[src/rtl/ysyx_23060236_clint.sv]
// Core-local interruptor: 64-bit mtime/mtimecmp with a prescaled tick and a registered timer interrupt.
// Latency: every accepted request answers exactly one cycle later; time_intr trails register updates by one cycle.
// Backpressure: one request in flight; req_ready drops while a response waits and the response holds until resp_ready.
module ysyx_23060236_clint #(
    parameter logic [31:0] BASE_ADDR = 32'h0200_0000,
    parameter int unsigned TICK_DIV  = 1
) (
    input  logic        clock,
    input  logic        reset,
    input  logic        req_valid,
    output logic        req_ready,
    input  logic        req_wen,
    input  logic [31:0] req_addr,
    input  logic [31:0] req_wdata,
    input  logic [3:0]  req_wstrb,
    output logic        resp_valid,
    input  logic        resp_ready,
    output logic [31:0] resp_rdata,
    output logic        resp_err,
    output logic        time_intr
);

    typedef enum logic {
        IDLE = 1'b0,
        RESP = 1'b1
    } state_t;

    localparam logic [15:0] PRE_LAST = 16'(TICK_DIV - 1);

    localparam logic [15:0] OFF_CMP_LO   = 16'h4000;
    localparam logic [15:0] OFF_CMP_HI   = 16'h4004;
    localparam logic [15:0] OFF_MTIME_LO = 16'hBFF8;
    localparam logic [15:0] OFF_MTIME_HI = 16'hBFFC;

    state_t      state;
    state_t      state_next;
    logic [63:0] mtime;
    logic [63:0] mtimecmp;
    logic [15:0] prescaler;

    logic        in_window;
    logic        sel_cmp_lo;
    logic        sel_cmp_hi;
    logic        sel_mtime_lo;
    logic        sel_mtime_hi;
    logic        mapped;
    logic [31:0] read_mux;
    logic        accept;
    logic        wr;
    logic        tick;

    // Replace only the bytes whose strobe is set.
    function automatic logic [31:0] merge_bytes(input logic [31:0] old,
                                                input logic [31:0] wdata,
                                                input logic [3:0]  strb);
        logic [31:0] res;
        res = old;
        for (int b = 0; b < 4; b++) begin
            if (strb[b]) begin
                res[b*8 +: 8] = wdata[b*8 +: 8];
            end
        end
        return res;
    endfunction

    // Address decode and read-data selection for the current request.
    always_comb begin
        in_window    = (req_addr[31:16] == BASE_ADDR[31:16]);
        sel_cmp_lo   = in_window && (req_addr[15:0] == OFF_CMP_LO);
        sel_cmp_hi   = in_window && (req_addr[15:0] == OFF_CMP_HI);
        sel_mtime_lo = in_window && (req_addr[15:0] == OFF_MTIME_LO);
        sel_mtime_hi = in_window && (req_addr[15:0] == OFF_MTIME_HI);
        mapped       = sel_cmp_lo || sel_cmp_hi || sel_mtime_lo || sel_mtime_hi;
        read_mux     = 32'h0;
        if (sel_cmp_lo)   read_mux = mtimecmp[31:0];
        if (sel_cmp_hi)   read_mux = mtimecmp[63:32];
        if (sel_mtime_lo) read_mux = mtime[31:0];
        if (sel_mtime_hi) read_mux = mtime[63:32];
    end

    assign accept = req_valid && req_ready;
    assign wr     = accept && req_wen;
    assign tick   = (prescaler == PRE_LAST);

    // FSM state register.
    always_ff @(posedge clock) begin
        if (reset) begin
            state <= IDLE;
        end else begin
            state <= state_next;
        end
    end

    // FSM next state: accept in IDLE, leave RESP on the response handshake.
    always_comb begin
        state_next = state;
        case (state)
            IDLE:    if (req_valid)  state_next = RESP;
            RESP:    if (resp_ready) state_next = IDLE;
            default: state_next = IDLE;
        endcase
    end

    // FSM outputs: handshake signals are pure functions of state.
    always_comb begin
        req_ready  = (state == IDLE);
        resp_valid = (state == RESP);
    end

    // Prescaler free-runs 0..TICK_DIV-1; bus writes never disturb it.
    always_ff @(posedge clock) begin
        if (reset) begin
            prescaler <= 16'h0;
        end else if (tick) begin
            prescaler <= 16'h0;
        end else begin
            prescaler <= prescaler + 16'h1;
        end
    end

    // mtime: a bus write to either half wins over the tick, with no carry into the other half.
    always_ff @(posedge clock) begin
        if (reset) begin
            mtime <= 64'h0;
        end else if (wr && sel_mtime_lo) begin
            mtime[31:0] <= merge_bytes(mtime[31:0], req_wdata, req_wstrb);
        end else if (wr && sel_mtime_hi) begin
            mtime[63:32] <= merge_bytes(mtime[63:32], req_wdata, req_wstrb);
        end else if (tick) begin
            mtime <= mtime + 64'h1;
        end
    end

    // mtimecmp: byte-wise writes; resets to all ones so no interrupt fires before software programs it.
    always_ff @(posedge clock) begin
        if (reset) begin
            mtimecmp <= 64'hFFFF_FFFF_FFFF_FFFF;
        end else begin
            if (wr && sel_cmp_lo) begin
                mtimecmp[31:0] <= merge_bytes(mtimecmp[31:0], req_wdata, req_wstrb);
            end
            if (wr && sel_cmp_hi) begin
                mtimecmp[63:32] <= merge_bytes(mtimecmp[63:32], req_wdata, req_wstrb);
            end
        end
    end

    // Timer interrupt level from the current register values.
    always_ff @(posedge clock) begin
        if (reset) begin
            time_intr <= 1'b0;
        end else begin
            time_intr <= (mtime >= mtimecmp);
        end
    end

    // Response capture at acceptance; held unchanged while the response waits.
    always_ff @(posedge clock) begin
        if (reset) begin
            resp_rdata <= 32'h0;
            resp_err   <= 1'b0;
        end else if (accept) begin
            resp_rdata <= (req_wen || !mapped) ? 32'h0 : read_mux;
            resp_err   <= !mapped;
        end
    end

endmodule
[config.mk]
export PLATFORM = ihp-sg13g2
export DESIGN_NAME = ysyx_23060236_clint
export DESIGN_NICKNAME = d
export VERILOG_FILES = /design/src/rtl/ysyx_23060236_clint.sv
export SDC_FILE = /design/constraint.sdc
export NUM_CORES = 1
export LEC_CHECK = 0
export BUFFER_PORTS_ARGS = -buffer_cell sg13g2_buf_4
export CORE_UTILIZATION = 60
export CTS_BUF_LIST = sg13g2_buf_2 sg13g2_buf_4 sg13g2_buf_8
export DETAILED_ROUTE_END_ITERATION = 7
export PLACE_DENSITY = 0.89
export SETUP_SLACK_MARGIN = 0.3
export SYNTH_ARGS = -nofsm -noshare
export SYNTH_HDL_FRONTEND = slang
export SYNTH_SLANG_ARGS = --single-unit
export TNS_END_PERCENT = 100
[constraint.sdc]
create_clock -name clock -period 3.65 [get_ports clock]
set_input_delay 0.73 -clock clock [delete_from_list [all_inputs] [get_ports clock]]
set_output_delay 0.73 -clock clock [all_outputs]
set_load 0.05 [all_outputs]
# Yosys cells after proc, flatten, opt, wreduce, memory -nomap -nowiden
# Cells that the tools add are included.
# totals
ff_bits,179
output_inout_bits,36
wordCells,91
# op_classes
add_sub_neg,2
n_lt_le_gt_ge,1
n_eq_ne,14
muxes,16
bitwise_logic,2
reduce_logical,35
# op_table
op,count
32-bit 2-to-1 mux,8
64-bit by 1-bit adder with 64-bit output (second input constant),1
64-bit >= comparator,1
64-bit 2-to-1 mux,1
16-bit by 15-bit == test with 1-bit output (second input constant),2
16-bit == test (second input constant),2
8-bit 2-to-1 mux,4
3-bit AND reduction,8
2-bit inequality test (second input constant),9
16-bit by 1-bit adder with 16-bit output (second input constant),1
16-bit by 10-bit == test with 1-bit output (second input constant),1
16-bit logical NOT,1
2-bit AND reduction,8
1-bit logical AND,10
1-bit logical OR,4
2-bit nonzero test,2
1-bit 2-to-1 mux,2
1-bit inverter,2
1-bit case mux with 2 select lines,1
2-bit OR reduction,1
1-bit logical NOT,1

# Longest topological paths before layout
# logic_depth
depth_word,8
mapped_depth,12
ltp_nobuf,8

# Least setup slack after synthesis
# OpenSTA, ideal clock, no wires.
# synth_timing
path_kind,input -> register
from,input port req_addr[22]
to,register mtime[34]
setup_ns,0.139
arrival_time_ns,1.994
required_time_ns,3.511
slack_ns,1.518
cell_stages,10
path_cell_list,nor4_1 nand4_1 nor3_2 and3_1 buf_1 buf_8 a21o_1 buf_1 nand2_1 a221oi_1
# synth_between
elab_chain_cells,5
elab_cells_between_ends,10
# synth_rtl
element,line,rtl
"start, declared",13,"input logic [31:0] req_addr,"
16-bit by 10-bit == test with 1-bit output *,68,in_window = (req_addr[31:16] == BASE_ADDR[31:16]);
"1-bit logical AND, on equally long branches","72, 71",
"1-bit logical AND, on equally long branches","127, 125",
"2-bit inequality test (no line), or another cell as far along",--,
3-bit AND reduction (no line),--,
"end signal, assigned",128,"mtime[63:32] <= merge_bytes(mtime[63:32], req_wdata, req_wstrb);"
"end signal, assigned",130,mtime <= mtime + 64'h1;
"end, declared",37,logic [63:0] mtime;
# Every way passes the cells marked *; elsewhere a longest branch is shown, timed or not.
# A chain may end at the register's enable or synchronous reset.

# Worst setup path in the final report
# layout_timing
from,input port req_addr[22]
to,register mtimecmp[15]
# layout_between
elab_chain_cells,4
# layout_rtl
element,line,rtl
16-bit by 10-bit == test with 1-bit output,68,
1-bit logical AND,69,sel_cmp_lo = in_window && (req_addr[15:0] == OFF_CMP_LO);
1-bit logical AND,139,if (wr && sel_cmp_lo) begin
2-bit AND reduction (no line),--,
"end signal, assigned",140,"mtimecmp[31:0] <= merge_bytes(mtimecmp[31:0], req_wdata, req_wstrb);"
"end, declared",38,logic [63:0] mtimecmp;
# No other way between the ends.

==> out/results.tsv <==
stage	metric	value	unit
sta	rsz0062_at_grt	no	
place	gp_congestion	0.591	
cts	holdBufCountCts	0	
layout	seq_area	8770	um2
power_and_ir_drop	switchingPower	0.685	mW
power_and_ir_drop	p_per_area	172	nW/um2
cts	cts_root_buf	buf_8	
cts	cts_buffers	49	
cts	cts_resized	0	
detailed_routing	wirelength_metal2	23600	um
power_and_ir_drop	p_comb_share	3.2	%
detailed_routing	post_drt_wl_per_cell	27.3	um
worst_setup_path	crit_chain	buf_4, nor4_1, nand4_1, nor4_1, and2_1, buf_1, nand3_1, mux2_1, or2_1	
global_routing	grt_use_total	12.5	%
detailed_routing	antenna_left	0	
yosys	syn_area_per_cell	14.7	um2
layout	fillers	1650	
sta	slew_headroom	80.4	%
yosys	synth_top_cell_area_share	40.8	%
layout	final_cell_mix	dfrbpq_1 (179), tiehi (179), nand2_1 (122)	
floorplanning	die_x	224	um
power_and_ir_drop	max-vdd-ir-drop	4770	uV
floorplanning	start_util	61.5	%
layout	multiInputGateArea	11000	um2
yosys	netlist_instances	1458	
place	portBuffers	108	
cts	h-tree-depth	5	
detailed_routing	drtIter0Drc	891	
yosys	ys_ff_latch	179	
global_routing	grt_pass1_wl	75500	um
detailed_routing	num_vias	11596	
sta	setup_viol	0	
worst_setup_path	crit_type	primary input to flip-flop	
yosys	synth_cell_types	38	
yosys	ys_top_cells_by_area	dfrbpq_1 (41%), a22oi_1 (5.9%), mux2_1 (5.0%)	
power_and_ir_drop	p_leak	779	nW
cts	path_clk_slew	30	ps
yosys	syn_area	21500	um2
cts	cts_setup_buffers	0	
power_and_ir_drop	totalPowerFinal	4.29	mW
floorplanning	tap-cell-count	0	
global_routing	grt_pass1_vias	11147	
cts	cts_max_path_buffers	3	
sta	layout_setup_ws	1030	ps
cts	clkSinkCount	179	
floorplanning	pin_count	109	
layout	areaGrowthSynthToFinish	15.6	%
global_routing	grt_antenna_before_repair	0	
detailed_routing	metal4_length	3650	um
status	violations	max-fanout violations	
layout	drive_gt1_share	9.92	%
yosys	ys_seq_area_share	40.8	%
power_and_ir_drop	intPower	3.60	mW
floorplanning	die_h	224	um
status	status	finished with violations	
detailed_routing	avgViaCountPerCell	6.57	
place	hpwl	37400	um
global_routing	grt_start_max_net_pins	17	
detailed_routing	wirelength	48100	um
worst_setup_path	slowest_delay	470	ps
layout	num_antenna_cells	0	
place	dpl_worst_slack	827	ps
job	maxCapViolCount	0	
worst_setup_path	worstSetupStartpointType	primary input	
cts	clock_latency	310	ps
worst_setup_path	worst_setup_path_end_kind	flip-flop	
sta	hold_violations	0	
cts	cts_tree	built	
yosys	yosysWarningCount	1	
sta	fin_crit_sh	71.9	%
sta	period_minus_slack	2620	ps
worst_setup_path	cp_max_fo	8	
floorplanning	fp-row-count	49	
floorplanning	core	34900	um2
power_and_ir_drop	clkPwrFrac	37.1	%
power_and_ir_drop	p_seq_share	59.7	%
worst_setup_path	critPathArrivalTime	2810	ps
sta	fmaxAchievable	381	MHz
worst_setup_path	required	3840	ps
sta	final_max_slew_viol_count	0	
sta	drv_fanout	1	
worst_setup_path	critPathSlowestCell	nand3_1	
yosys	ys.flop_type	dfrbpq_1	
yosys	yosys.area.top_type	dfrbpq_1	
layout	nets	1827	
worst_setup_path	timing.critical_path.mode_cell	nor4_1	
floorplanning	die-area	50300	um2
sta	worst_pin_slew	492	ps
detailed_routing	drc_errors	0	
worst_hold_path	hold_class	flip-flop to flip-flop	
sta	skew	5.31	ps
global_routing	overflow	0	
sta	setup_tns	0	ps
detailed_routing	metal3_length	20800	um
power_and_ir_drop	p_sw_share	16.0	%
detailed_routing	firstDrtPassIters	4	
[worst max-delay path: cells and delay by family]
kind / cells / cell delay, ps
AND/OR/NAND/NOR: 6 / 1590
multiplexers: 1 / 230
buffers and inverters: 2 / 280
[registers in the layout, indices dropped and copies added, names as in the netlist]
name and cells:
mtime 64, resp_valid 1, mtimecmp 64, resp_rdata 32, time_intr 1, resp_err 1
prescaler 16
[Yosys cell counts, types with 11 or more instances]
master,count
a221oi_1,28
buf_8,19
and2_1,29
nor2b_1,41
dfrbpq_1,179
nor4_1,24
nand2_1,122
nand3_1,47
and4_1,11
xor2_1,16
o21ai_1,114
nor2_1,115
nand4_1,31
nand2b_1,67
xnor2_1,20
and3_1,16
nor3_1,25
a21o_1,23
mux2_1,59
buf_1,107
a22oi_1,116
or2_1,74
a21oi_1,82
buf_2,13
inv_1,41
[final timing paths]
| kind | startpoint | to | slack [ps] | cells after the start |
|---|---|---|---|---|
| min | mtime[58]$_SDFFE_PP0P_ | mtime[58]$_SDFFE_PP0P_ | 320 | 2 |
| min reg2reg | mtime[58]$_SDFFE_PP0P_ | mtime[58]$_SDFFE_PP0P_ | 320 | 2 |
| max reg2reg | mtime[0]$_SDFFE_PP0P_ | mtime[48]$_SDFFE_PP0P_ | 1250 | 8 |
| max | req_addr[22] | mtimecmp[15]$_SDFFE_PP1P_ | 1030 | 9 |
[power groups by stage]
stage / Sequential [mW] / Combinational [mW] / Clock [mW]
final: 2.56 / 0.136 / 1.59
after floorplan: 2.58 / 0.0586 / 0
after detailed placement: 2.58 / 0.131 / 0
after global routing: 2.56 / 0.150 / 1.69
after global placement: 2.58 / 0.130 / 0
after CTS: 2.56 / 0.132 / 1.60
[kinds of logic (layout without fill, tap and decap cells)]
| kind of cell | Yosys count | in the layout | synth area share, % |
|---|---|---|---|
| and+or+nand+nor | 625 | 625 | 26.0 |
| AOI/OAI and AO/OA | 369 | 369 | 17.8 |
| buffers and inverters | 189 | 318 | 8.03 |
| DFF | 179 | 179 | 40.8 |
| muxes | 59 | 59 | 4.98 |
| xor gates and xnor gates | 36 | 36 | 2.43 |
| other | 1 | 179 | 0.0338 |
[metal layers]
metal	vias to the layer above	track usage [%]	share of wire [%]
Metal1	5672	-	-
Metal2	5324	32.0	49
Metal3	596	18.9	43
Metal4	4	0.701	7.6
Metal5	-	0	0.012
[per-stage QoR]
stage / instance area, um2 / std cells / hold WS [ps] / util [%]
floorplan: 22800 / 1636 / 281 / -
global placement: 23600 / 1703 / 303 / 67.7
detailed placement: 23600 / 1703 / 307 / 67.7
CTS: 24900 / 1765 / 315 / 71.2
global route: 24900 / 1765 / 331 / 71.2
finish: 24900 / 1765 / 320 / 71.2
[layout make-up]
cell class              instances  share of cell area (%)
clock buffers                  49                    4.65
repair buffers                215                    9.44
clock inverters                13                   0.285
multi-input cells            1089                    44.2
flip-flops and latches        179                    35.3
tie cells                     179                    5.22
inverters                      41                   0.898
Note: power is estimated with default switching activity, not from simulation.
